===== config.mk =====
export PLATFORM = asap7
export DESIGN_NAME = mem_ctrl
export DESIGN_NICKNAME = d
export VERILOG_FILES = /design/src/rtl/mem_ctrl.sv
export SDC_FILE = /design/constraint.sdc
export NUM_CORES = 1
export LEC_CHECK = 0
export BUFFER_PORTS_ARGS = -buffer_cell BUFx2_ASAP7_75t_R
export CAP_MARGIN = 20
export CORE_ASPECT_RATIO = 1.5
export CORE_MARGIN = 1
export CORE_UTILIZATION = 45
export CORNER = TC
export DETAILED_ROUTE_END_ITERATION = 10
export PLACE_DENSITY = 0.79
export SETUP_SLACK_MARGIN = 20.0
export SLEW_MARGIN = 20
export SYNTH_ARGS = -nofsm -noshare
export SYNTH_HDL_FRONTEND = slang
export SYNTH_SLANG_ARGS = --single-unit

===== constraint.sdc =====
# times in ps, capacitances in fF
create_clock -name clk -period 690 [get_ports clk]
set_input_delay 0 -clock clk [delete_from_list [all_inputs] [get_ports clk]]
set_output_delay 0 -clock clk [all_outputs]
set_load 2 [all_outputs]

===== src/rtl/mem_ctrl.sv =====
// mem_ctrl: turns one memory-stage load/store into a single bus transaction.
// It checks alignment, builds the byte lanes and the replicated write data,
// waits for the bus acknowledge (or gives up after a timeout), and returns
// the extended load result in a one-cycle completion pulse.
//
// Handshakes:
//   pipeline side: the memory stage holds mem_req_i and its operands while
//   stall_o=1. A request is accepted in the IDLE cycle where stall_o first
//   rises. Completion is the single cycle where done_o=1, and the pipeline
//   advances at the end of that cycle.
//   bus side: bus_req_o stays high, with constant address, lanes and data,
//   until the cycle in which bus_ack_i=1 is sampled. That cycle transfers
//   the read word. An ack seen while bus_req_o=0 carries no meaning.
module mem_ctrl (
  input  logic        clk,
  input  logic        rst,
  input  logic        mem_req_i,
  input  logic        mem_we_i,
  input  logic [1:0]  mem_size_i,
  input  logic        mem_signed_i,
  input  logic [31:0] mem_addr_i,
  input  logic [31:0] mem_wdata_i,
  output logic [31:0] rdata_o,
  output logic        done_o,
  output logic        stall_o,
  output logic        adel_o,
  output logic        ades_o,
  output logic        bus_err_o,
  output logic        bus_req_o,
  output logic        bus_we_o,
  output logic [3:0]  bus_sel_o,
  output logic [31:0] bus_addr_o,
  output logic [31:0] bus_wdata_o,
  input  logic        bus_ack_i,
  input  logic [31:0] bus_rdata_i,
  output logic [1:0]  dbg_state
);

  typedef enum logic [1:0] {
    S_IDLE = 2'd0,
    S_REQ  = 2'd1,
    S_DONE = 2'd2
  } state_t;

  state_t      state;
  state_t      state_next;

  // Access fields latched at acceptance; the bus only ever sees these.
  logic        lat_we;
  logic [1:0]  lat_size;
  logic        lat_signed;
  logic [31:0] lat_addr;
  logic [31:0] lat_wdata;

  logic [3:0]  tmo_cnt;
  logic [31:0] cap_rdata;
  logic        cap_err;

  logic        in_aligned;
  logic        accept;
  logic [3:0]  lane_sel;
  logic [31:0] lane_wdata;
  logic [31:0] shifted_b;
  logic [31:0] shifted_h;
  logic [31:0] load_data;

  // Alignment of the incoming request; size 11 is handled as a word.
  always_comb begin
    in_aligned = 1'b1;
    case (mem_size_i)
      2'b00:   in_aligned = 1'b1;
      2'b01:   in_aligned = ~mem_addr_i[0];
      default: in_aligned = (mem_addr_i[1:0] == 2'b00);
    endcase
  end

  assign accept = (state == S_IDLE) && mem_req_i && in_aligned;

  // Byte lanes and lane-replicated store data from the latched access.
  always_comb begin
    lane_sel   = 4'b1111;
    lane_wdata = lat_wdata;
    case (lat_size)
      2'b00: begin
        lane_sel   = 4'b0001 << lat_addr[1:0];
        lane_wdata = {4{lat_wdata[7:0]}};
      end
      2'b01: begin
        lane_sel   = 4'b0011 << lat_addr[1:0];
        lane_wdata = {2{lat_wdata[15:0]}};
      end
      default: begin
        lane_sel   = 4'b1111;
        lane_wdata = lat_wdata;
      end
    endcase
  end

  // Load extraction: pick the addressed byte/halfword and extend it.
  // A timed-out access has an all-zero captured word, so it yields 0 too.
  always_comb begin
    shifted_b = cap_rdata >> {lat_addr[1:0], 3'b000};
    shifted_h = cap_rdata >> {lat_addr[1], 4'b0000};
    load_data = cap_rdata;
    case (lat_size)
      2'b00:   load_data = lat_signed ? {{24{shifted_b[7]}}, shifted_b[7:0]}
                                      : {24'd0, shifted_b[7:0]};
      2'b01:   load_data = lat_signed ? {{16{shifted_h[15]}}, shifted_h[15:0]}
                                      : {16'd0, shifted_h[15:0]};
      default: load_data = cap_rdata;
    endcase
    if (lat_we || cap_err) begin
      load_data = 32'd0;
    end
  end

  // FSM state register.
  always_ff @(posedge clk) begin
    if (rst) begin
      state <= S_IDLE;
    end else begin
      state <= state_next;
    end
  end

  // FSM next state and all outputs; everything is held at 0 during reset.
  always_comb begin
    state_next  = state;
    rdata_o     = 32'd0;
    done_o      = 1'b0;
    stall_o     = 1'b0;
    adel_o      = 1'b0;
    ades_o      = 1'b0;
    bus_err_o   = 1'b0;
    bus_req_o   = 1'b0;
    bus_we_o    = 1'b0;
    bus_sel_o   = 4'd0;
    bus_addr_o  = 32'd0;
    bus_wdata_o = 32'd0;
    case (state)
      S_IDLE: begin
        if (mem_req_i) begin
          if (in_aligned) begin
            stall_o    = 1'b1;
            state_next = S_REQ;
          end else begin
            adel_o = ~mem_we_i;
            ades_o = mem_we_i;
          end
        end
      end
      S_REQ: begin
        stall_o     = 1'b1;
        bus_req_o   = 1'b1;
        bus_we_o    = lat_we;
        bus_sel_o   = lane_sel;
        bus_addr_o  = {lat_addr[31:2], 2'b00};
        bus_wdata_o = lane_wdata;
        if (bus_ack_i || (tmo_cnt == 4'hF)) begin
          state_next = S_DONE;
        end
      end
      S_DONE: begin
        done_o     = 1'b1;
        rdata_o    = load_data;
        bus_err_o  = cap_err;
        state_next = S_IDLE;
      end
      default: state_next = S_IDLE;
    endcase
    if (rst) begin
      rdata_o     = 32'd0;
      done_o      = 1'b0;
      stall_o     = 1'b0;
      adel_o      = 1'b0;
      ades_o      = 1'b0;
      bus_err_o   = 1'b0;
      bus_req_o   = 1'b0;
      bus_we_o    = 1'b0;
      bus_sel_o   = 4'd0;
      bus_addr_o  = 32'd0;
      bus_wdata_o = 32'd0;
    end
  end

  assign dbg_state = rst ? 2'b00 : state;

  // Datapath: latch the access, count unacknowledged REQ cycles, capture the
  // read word or the timeout result.
  always_ff @(posedge clk) begin
    if (rst) begin
      lat_we     <= 1'b0;
      lat_size   <= 2'd0;
      lat_signed <= 1'b0;
      lat_addr   <= 32'd0;
      lat_wdata  <= 32'd0;
      tmo_cnt    <= 4'd0;
      cap_rdata  <= 32'd0;
      cap_err    <= 1'b0;
    end else if (accept) begin
      lat_we     <= mem_we_i;
      lat_size   <= mem_size_i;
      lat_signed <= mem_signed_i;
      lat_addr   <= mem_addr_i;
      lat_wdata  <= mem_wdata_i;
      tmo_cnt    <= 4'd0;
      cap_rdata  <= 32'd0;
      cap_err    <= 1'b0;
    end else if (state == S_REQ) begin
      if (bus_ack_i) begin
        cap_rdata <= bus_rdata_i;
        cap_err   <= 1'b0;
      end else if (tmo_cnt == 4'hF) begin
        cap_rdata <= 32'd0;
        cap_err   <= 1'b1;
      end else begin
        tmo_cnt <= tmo_cnt + 4'd1;
      end
    end
  end

endmodule


After elaboration in Yosys (flattened, before gate mapping). Cells that the tools add are included.

Shift-type cells: 4. Bitwise logic cells: 4. Equality and inequality tests: 8. $add $sub $neg: 1. Reductions and logical operators: 13. Multiplexer cells: 44.

Operator list (number): 2-to-1 mux 32 bit (11); case mux 32 bit (2 select lines) (2); right shift 32 x 5 -> 16 bit (1); right shift 32 x 5 -> 8 bit (1); 2-to-1 mux 1 bit (21); zero test 2 bit (4); 2-to-1 mux 2 bit (4); 2-to-1 mux 4 bit (2); case mux 4 bit (2 select lines) (1); == test 2 x 1 -> 1 bit (second input constant) (3); inequality test 2 bit (second input constant) (3); AND reduction 3 bit (2); adder 4 x 1 -> 4 bit (second input constant) (1); == test 4 bit (second input constant) (1); NOT 1 bit (4); case mux 1 bit (2 select lines) (2); case mux 2 bit (2 select lines) (1); << shifter 1 x 2 -> 4 bit (first input constant) (1); << shifter 2 x 2 -> 4 bit (first input constant) (1); == test 2 bit (second input constant) (1); logical AND 1 bit (2); logical OR 1 bit (2); AND reduction 2 bit (1); nonzero test 2 bit (1); OR reduction 2 bit (1).

Bits in registers: 107. Logic and storage cells: 83. Bits of input ports: 104.

Logic depth before layout (Yosys ltp). Gate-level depths: netlist (run 1).

Word-level depth: 6. Depth in mapped cells: 7. Gate-level depth less buffers: 5.

Least setup slack after synthesis (run 1). No wires, ideal clock.

Path kind: register to output. Start point: register lat_size[0]. End point: output rdata_o[30]. Arrival time: 234.2 ps. Data required time: 690.0 ps. Setup slack: 455.8 ps. Path buffers: 1. Cell stages (with the launch flop): 7. Path through: DFFHQNx1 NAND2x2 INVx1 AND3x1 OA21x2 BUFx3 OA21x2.

Longest elaborated chain between the ends: 5. Elaborated cells between the ends (all ways): 6. Those cells by class: eq/ne: 1; mux: 4; reduce/logical: 1.

Ends and longest elaborated chain: from (decl) (RTL line 50) `logic [1:0] lat_size;`; from (signal assigned) (RTL line 202) `lat_size <= mem_size_i;`; == test 2 x 1 -> 1 bit or zero test 2 bit (tied branches) (RTL line 105) `case (lat_size)`; case mux 32 bit (2 select lines) * (RTL line 105); 2-to-1 mux 32 bit * (RTL line 112) `if (lat_we || cap_err) begin`; 2-to-1 mux 32 bit * (RTL line 140) `case (state)`; 2-to-1 mux 32 bit * (RTL line 171) `if (rst) begin`; to (decl) (RTL line 23) `output logic [31:0] rdata_o,`.

Every way passes the cells marked *; elsewhere a longest branch is shown, timed or not.

Worst setup path in the final report (run 1).
Start point: register lat_size[1]. End point: output rdata_o[30].

Same word-level chain as after synthesis.

==> flow_summary.ini, run 1 <==
[power]
switching_share_pct = 26.0
p_comb_share_pct = 20.9
p_per_area_nw_per_um2 = 3510
p_sw_w = 0.000109
clock_power_share_pct = 31.3
intPower_w = 0.000311
power.total_w = 0.000420
pwr-share-seq_pct = 47.9
leakagePower_nw = 119
max-vdd-ir-drop_mv = 1.67

[finish]
fin_cells = 1249
mostFrequentLayoutCell = BUFx2
drive_gt1_share_pct = 61.1
area_delta_synth_final_pct = 47.6
final_nets = 1230
diodes = 0
mostFrequentLayoutCells = 507 x BUFx2, 108 x AO32x1, 107 x INVx1

[route]
drt_iter0_markers = 240
vias_per_cell = 6.68
wl_per_cell_um = 1.98
via_count = 8340
drt-pass1-iter-count = 4
drcViolationCount = 0
ant_nets = 0
wirelength_mm = 2.48

[min_path]
hold_path_depth = 2
min_delay_worst_endpoint = cap_err
hp-start = bus_ack_i
min_path_type = input pin to flop

[job]
cap_violations = 0

[critical_path]
r2r.worst_path.cells = 3
crit_type = flop to output pin
crit_top_cell = OA21x2
crit_slowest_cell = DFFHQNx2
worstReg2RegStart = lat_size[1]
critPathArrivalTime_ps = 512
crit_path_max_fanout = 47
worst_path_largest_cell_delay_ps = 146
crit_chain = NAND2x2 > INVx1 > AND3x1 > OA21x2 > OA21x2 > BUFx2
required_ps = 690
r2r_end = lat_size[1]
rrSetupSlack_ps = 279
cp-start-kind = flop
cp-end-kind = output pin

[logic_synthesis]
synth_top_area_share_pct = 38.4
synth-seq-area-share_pct = 38.4
yosysWarnings = 1
synth.area.top_cells = DFFHQNx1 38%, AO32x1 16%, AND2x2 8.4%
synth.cell_area_um2 = 81.3
netlist.top_cell.by_area = DFFHQNx1
syn-mean-instance-area_um2 = 0.122
ys_seq_elements = 107
synth_cell_types = 27
syn_inst = 664

[sta]
finClkSkew_ps = 6.75
finalCriticalPeriod_ps = 512
max_freq_ghz = 1.95
worstMarginPinSlew_ps = 249
hold_viol = 1
setup_viol = 0
rsz0062_at_grt = no
worst_slew_margin_rel_pct = 22.2
fin_hold_ws_ps = -1.46
finalCritPeriodShare_pct = 74.2
fin_tns_setup_ps = 0
drv_slew = 0

[clock_network]
cts.clk_slew.worst_paths_ps = 34
cts_buffers = 9
cts_tree = built
htreeDepth = 3
cts_setup_buffers = 0
clock_path_buffers = 2
post_cts_resized = 0
clock_sinks = 107
clk_latency_ps = 68
cts_root_buffer = BUFx4

[global_route]
grt_max_degree = 73
grt_pass1_wl_mm = 3.64
grtUsageTotal_pct = 11.8
grt_overflow = 0
grt_pass1_vias = 7338

[floorplan]
io_pins = 213
die_h_um = 18.5
core_um2 = 177
die_width_um = 13.0
dieArea_um2 = 239
start_util_pct = 46.0
num_rows = 60

[outcome]
violations = hold timing
status = complete, but fails checks

[placed_design]
dp_cells = 938
globalplace.congestion = 0.542
io_buffers = 210
dpl.hpwl_mm = 1.54
==> layer usage <==
layer | GRT usage, % | wire (µm)
M4 | 4.25 | 282
M6 | 0 | 0
M2 | 22.5 | 728
M7 | 0 | 0
M5 | 4.44 | 142
M3 | 26.0 | 1330
==> final cells by class <==
class | count | area (µm²)
Clock buffer | 13 | 2.35
Clock inverter | 1 | 0.0729
Fill cell | 872 | 56.8
Inverter | 108 | 4.74
Multi-Input combinational cell | 385 | 40.3
Sequential cell | 107 | 31.2
Tap cell | 120 | 3.50
Tie cell | 2 | 0.0875
Timing Repair Buffer | 513 | 37.7
==> cells in the mapped netlist, drive strengths merged <==
master and number:
AOI21 3, AO32 108, NOR2 26, NAND2 33, AOI22 1, AO22 9
AND2 79, OA211 30, AO21 14, AOI211 8, OR2 11, DFFHQN 107
BUF 63, OR4 2, AOI221 1, OR3 1, TIELO 1, OAI21 1
AND3 11, INV 108, OA21 39, OAI22 8
==> power groups by stage <==
stage	logic, W	clock network, W	registers, W
floorplan	0.0000462	0	0.000207
global placement	0.0000568	0	0.000209
detailed placement	0.0000576	0	0.000209
CTS	0.0000760	0.000132	0.000201
global route	0.0000915	0.000136	0.000202
finish	0.0000877	0.000131	0.000201
==> timing repair <==
item | CTS | global route
endpoints found under the setup margin | 0 | 0
hold buffers | 192 | 105
hold endpoints to repair | 101 | 53
==> critical path: cells and delay by family, from the launching register on <==
kind / cells / cell delay (ps)
buffers and inverters: 2 / 69
DFF: 1 / 146
and+or+nand+nor: 2 / 131
AOI/OAI and AO/OA: 2 / 81
==> flip-flops by register name (all words and copies together) (netlist names) <==
register / cells
cap_rdata: 32
lat_addr: 32
lat_wdata: 32
tmo_cnt: 4
lat_size: 2
state: 2
cap_err: 1
lat_signed: 1
lat_we: 1
==> through the flow <==
step | util, % | setup slack [ps] | area [µm²]
2_1_floorplan | - | 456 | 81.3
3_3_place_gp | 54.1 | 274 | 95.6
3_5_place_dp | 54.3 | 268 | 95.9
5_1_grt | 67.9 | 160 | 120
6_report | 67.9 | 178 | 120
4_1_cts | 63.5 | 190 | 112
==> worst max path at each step <==
| stage | start | to | slack, ps | cells past startpoint |
|---|---|---|---|---|
| after global placement | lat_size[1] | rdata_o[30] | 274 | 6 |
| after global routing | lat_size[1] | rdata_o[30] | 160 | 6 |
| final | lat_size[1] | rdata_o[30] | 178 | 6 |
| after CTS | lat_size[1] | rdata_o[30] | 190 | 6 |
| after floorplan | lat_size[0] | rdata_o[30] | 456 | 6 |
| after detailed placement | lat_size[1] | rdata_o[30] | 268 | 6 |
==> kinds of logic (layout without fill, tap and decap cells) <==
logic type	after synthesis	count (layout)	share of synthesized area, %
flops	107	107	38.4
compound gates	222	222	31.8
buf+inv	171	635	11.9
simple gates	163	163	17.8
other cells	1	2	0.0538
No activity file was read; power rests on OpenSTA's default activity.
==> run 2, diff against run 1 <==
Settings changed: ABC_AREA from default to 1, PLACE_DENSITY 0.79 to 0.78.
Clock period 690 ps to 480 ps, I/O delays scaled along.
==> flow_summary.ini, run 2 <==
[sta]
setup_viol = 0
fin_tns_setup_ps = 0
finClkSkew_ps = 4.52
worst_slew_margin_rel_pct = 35.6
worstMarginPinSlew_ps = 206
finalCritPeriodShare_pct = 89.2
rsz0062_at_grt = no
finalCriticalPeriod_ps = 428
drv_slew = 0
hold_viol = 0
max_freq_ghz = 2.34

[clock_network]
cts_root_buffer = BUFx4
clock_sinks = 107
clk_latency_ps = 68
cts.clk_slew.worst_paths_ps = 32
htreeDepth = 3
post_cts_resized = 0
cts_setup_buffers = 0
clock_path_buffers = 2
cts_tree = built
cts_buffers = 9

[global_route]
grt_max_degree = 80
grt_pass1_vias = 8048
grt_overflow = 0
grtUsageTotal_pct = 11.3
grt_pass1_wl_mm = 3.74

[power]
max-vdd-ir-drop_mv = 2.28
leakagePower_nw = 134
p_per_area_nw_per_um2 = 4410

[floorplan]
io_pins = 213
start_util_pct = 45.9
die_h_um = 19.3
core_um2 = 195
die_width_um = 13.5
num_rows = 63
dieArea_um2 = 260

[critical_path]
required_ps = 480
cp-end-kind = output pin
worstReg2RegStart = state[1]
critPathArrivalTime_ps = 428
rrSetupSlack_ps = 77
cp-start-kind = flop
r2r.worst_path.cells = 8
crit_path_max_fanout = 19
r2r_end = lat_wdata[10]
crit_type = flop to output pin

[min_path]
hold_path_depth = 6
hp-start = bus_rdata_i[19]
min_path_type = input pin to flop
min_delay_worst_endpoint = cap_rdata[19]

[finish]
area_delta_synth_final_pct = 52.2
mostFrequentLayoutCells = 600 x BUFx2, 120 x NOR2x1, 112 x AO21x1
post-route-util_pct = 69.9
final_nets = 1439
mostFrequentLayoutCell = BUFx2
fillers = 936
drive_gt1_share_pct = 50.2
diodes = 0
largestRegisters = cap_rdata x32, lat_addr x32, lat_wdata x32

[placed_design]
dpl.hpwl_mm = 1.62
globalplace.congestion = 0.548
io_buffers = 210

[logic_synthesis]
synthMostInstantiatedCell = NOR2x1
synth_common_cells = 120 x NOR2x1, 112 x AO21x1, 107 x DFFHQNx1, 91 x INVx1
yosysWarnings = 1
synth.cell_area_um2 = 89.4
synth-seq-area-share_pct = 34.9
ys_seq_elements = 107
synth_cell_types = 26
ys.flop_type = DFFHQNx1
syn-mean-instance-area_um2 = 0.116
synth_top_area_share_pct = 34.9
netlist.top_cell.by_area = DFFHQNx1
syn_inst = 770
synth.area.top_cells = DFFHQNx1 35%, NOR2x1 12%, AO21x1 11%
async_flop_share_pct = 0

[route]
wl_per_cell_um = 1.86
drt-pass1-iter-count = 4
ant_nets = 0
via_count = 8931
vias_per_cell = 6.09
drcViolationCount = 0
wirelength_mm = 2.73
drt_iter0_markers = 165

[job]
cap_violations = 0

[outcome]
status = completed
[run 2: final cells by class]
type	instances	area [µm²]	share of cell area [%]
inverter	93	4.17	3.06
tie	2	0.0875	0.0643
multi-input combinational	510	49.3	36.2
sequential	107	31.2	22.9
clock inverter	3	0.496	0.364
tap	126	3.67	2.70
clock buffer	13	1.75	1.29
timing repair buffer	612	45.4	33.4
[run 2: worst max path at each step]
| stage | slack [ps] | from | depth (start not counted) | end |
|---|---|---|---|---|
| finish | 52 | state[1] | 7 | rdata_o[10] |
| global route | 33 | state[1] | 7 | rdata_o[10] |
| CTS | 52 | state[1] | 7 | rdata_o[30] |
| detailed placement | 129 | state[1] | 6 | lat_wdata[13] |
| global placement | 135 | state[1] | 6 | lat_wdata[28] |
| floorplan | 227 | state[1] | 7 | lat_addr[12] |
[run 2: power breakdown]
part	switching, W	internal (W)	total [W]
registers	0.0000120	0.000279	0.000291
clock network	0.0000925	0.0000730	0.000166
logic	0.0000704	0.0000725	0.000143
[run 2: cell families (layout without fill, tap and decap cells)]
| family | after synthesis | in the layout | synth area share, % |
|---|---|---|---|
| other | 1 | 2 | 0.0489 |
| and+or+nand+nor | 260 | 260 | 25.8 |
| AOI/OAI and AO/OA | 249 | 249 | 29.2 |
| buffers and inverters | 152 | 721 | 9.88 |
| xor gates and xnor gates | 1 | 1 | 0.179 |
| DFF | 107 | 107 | 34.9 |
[run 2: critical path, cell delays in order (launching register included)]
cell and delay (ps):
DFFHQNx1 116, NOR2x2 32, NAND2x1 22, INVx1 16, NAND2x1 71, BUFx6f 51
AOI21x1 15, BUFx2 26
[run 2: metrics by stage]
stage	std cells	setup WS, ps	instance area (µm²)	hold WS (ps)	total power (W)
after floorplan	771	227	89.4	7.84	0.000370
after global placement	1059	135	105	24.9	0.000391
after global routing	1466	33.4	136	-0.883	0.000613
final	1466	52.0	136	1.51	0.000600
after CTS	1293	51.6	123	-49.5	0.000575
after detailed placement	1059	129	105	25.2	0.000392
[run 2: timing repair]
item                                   4_1_cts  5_1_grt
hold buffers                               218      171
setup endpoints to repair                    0        0
endpoints found under the hold margin      102       96
[run 2: layer usage]
layer | wire (µm) | global-route usage [%]
M6 | 0 | 0
M3 | 1490 | 25.3
M2 | 807 | 20.6
M5 | 169 | 4.80
M4 | 260 | 4.16
M7 | 0 | 0
==> run 3, diff against run 2 <==
Settings changed: BUFFER_PORTS_ARGS -buffer_cell BUFx2_ASAP7_75t_R to -buffer_cell BUFx4_ASAP7_75t_R, PLACE_DENSITY 0.78 to 0.75.
==> flow_summary.ini, run 3 (synthesis results as in run 2) <==
[min_path]
hp-start = mem_addr_i[6]
min_delay_worst_endpoint = lat_addr[6]
min_path_type = input pin to flop
hold_path_depth = 5

[floorplan]
io_pins = 213
dieArea_um2 = 260
core_um2 = 195
num_rows = 63
start_util_pct = 45.9
die_h_um = 19.3
die_width_um = 13.5

[global_route]
grt_pass1_wl_mm = 3.73
grtUsageTotal_pct = 11.2
grt_pass1_vias = 7908
grt_overflow = 0
grt_max_degree = 64

[job]
cap_violations = 0

[finish]
post-route-util_pct = 69.5
area_delta_synth_final_pct = 51.3
drive_gt1_share_pct = 46.9
largestRegisters = cap_rdata x32, lat_addr x32, lat_wdata x32
final_nets = 1354
mostFrequentLayoutCell = BUFx2
diodes = 0
mostFrequentLayoutCells = 305 x BUFx2, 219 x BUFx4, 120 x NOR2x1

[critical_path]
worstSetupStartpoint = lat_addr[1]
cp-start-kind = flop
crit_type = flop to output pin
r2r.worst_path.cells = 7
critPathArrivalTime_ps = 423
required_ps = 480
rrSetupSlack_ps = 111
crit_path_max_fanout = 20
r2r_end = lat_wdata[28]
cp-end-kind = output pin
worstReg2RegStart = state[1]

[clock_network]
post_cts_resized = 0
cts.clk_slew.worst_paths_ps = 37
cts_tree = built
clock_path_buffers = 2
cts_setup_buffers = 0
htreeDepth = 3
cts_root_buffer = BUFx4
clk_latency_ps = 69
cts_buffers = 9
clock_sinks = 107
postCtsHoldBufs = 216

[route]
via_count = 8371
ant_nets = 0
drt-pass1-iter-count = 5
vias_per_cell = 6.06
wirelength_mm = 2.45
drcViolationCount = 0
drt_iter0_markers = 68
wl_per_cell_um = 1.78

[sta]
hold_viol = 0
setup_viol = 0
worst_slew_margin_rel_pct = 38.0
finalCriticalPeriod_ps = 423
drv_slew = 0
finalCritPeriodShare_pct = 88.0
worstMarginPinSlew_ps = 199
max_freq_ghz = 2.37
fin_hold_ws_ps = 2.11
finClkSkew_ps = 5.94
setup_ws_ps = 57.5
fin_tns_setup_ps = 0
rsz0062_at_grt = no

[placed_design]
pre_cts_slack_ps = 133
dpl.hpwl_mm = 1.64
io_buffers = 210
globalplace.congestion = 0.552

[power]
p_per_area_nw_per_um2 = 4270
power.total_w = 0.000578
max-vdd-ir-drop_mv = 1.70
leakagePower_nw = 141

[outcome]
status = completed
## run 3: report_power, final
group,internal (W),switching (W)
clock network,0.0000456,0.000103
logic,0.0000732,0.0000658
registers,0.000279,0.0000116
total,0.000398,0.000180
## run 3: stage by stage
stage / cells / instance area (µm²)
after global placement: 1060 / 111
final: 1381 / 135
after global routing: 1381 / 135
after CTS: 1292 / 129
after floorplan: 771 / 89.4
after detailed placement: 1060 / 111
## run 3: final cells by class
class / instances / area [µm²]
clock inverters: 6 / 0.919
repair buffers: 527 / 44.9
tie cells: 2 / 0.0875
inverters: 93 / 4.17
well taps: 126 / 3.67
fillers: 1037 / 59.5
flip-flops and latches: 107 / 31.2
clock buffers: 10 / 0.991
multi-input cells: 510 / 49.3
## run 3: critical path, cell delays in order, from the launching register on
cell and delay (ps):
DFFHQNx1 128, INVx1 34, NAND2x1 24, AOI211x1 22, AOI21x1 53, BUFx6f 38, AOI21x1 11, BUFx4 36
## run 3: metal layers
layer  GRT usage, %  vias up  part of all wire (%)  wire length, µm
M1                -     3431                     -                -
M2             21.1     4350                    32              787
M3             25.1      467                    54             1330
M4             4.16      123                   9.1              223
M5             3.66        0                   4.6              113
M6                0        0                     0                0
M7                0        -                     0                0
## run 3: how the worst max path moves through the flow
stage	end	slack [ps]	cells after the start
after floorplan	lat_addr[12]	227	7
after global placement	lat_wdata[8]	138	6
after detailed placement	rdata_o[31]	133	6
after CTS	rdata_o[31]	54	6
after global routing	rdata_o[31]	40	7
final	rdata_o[31]	57	7
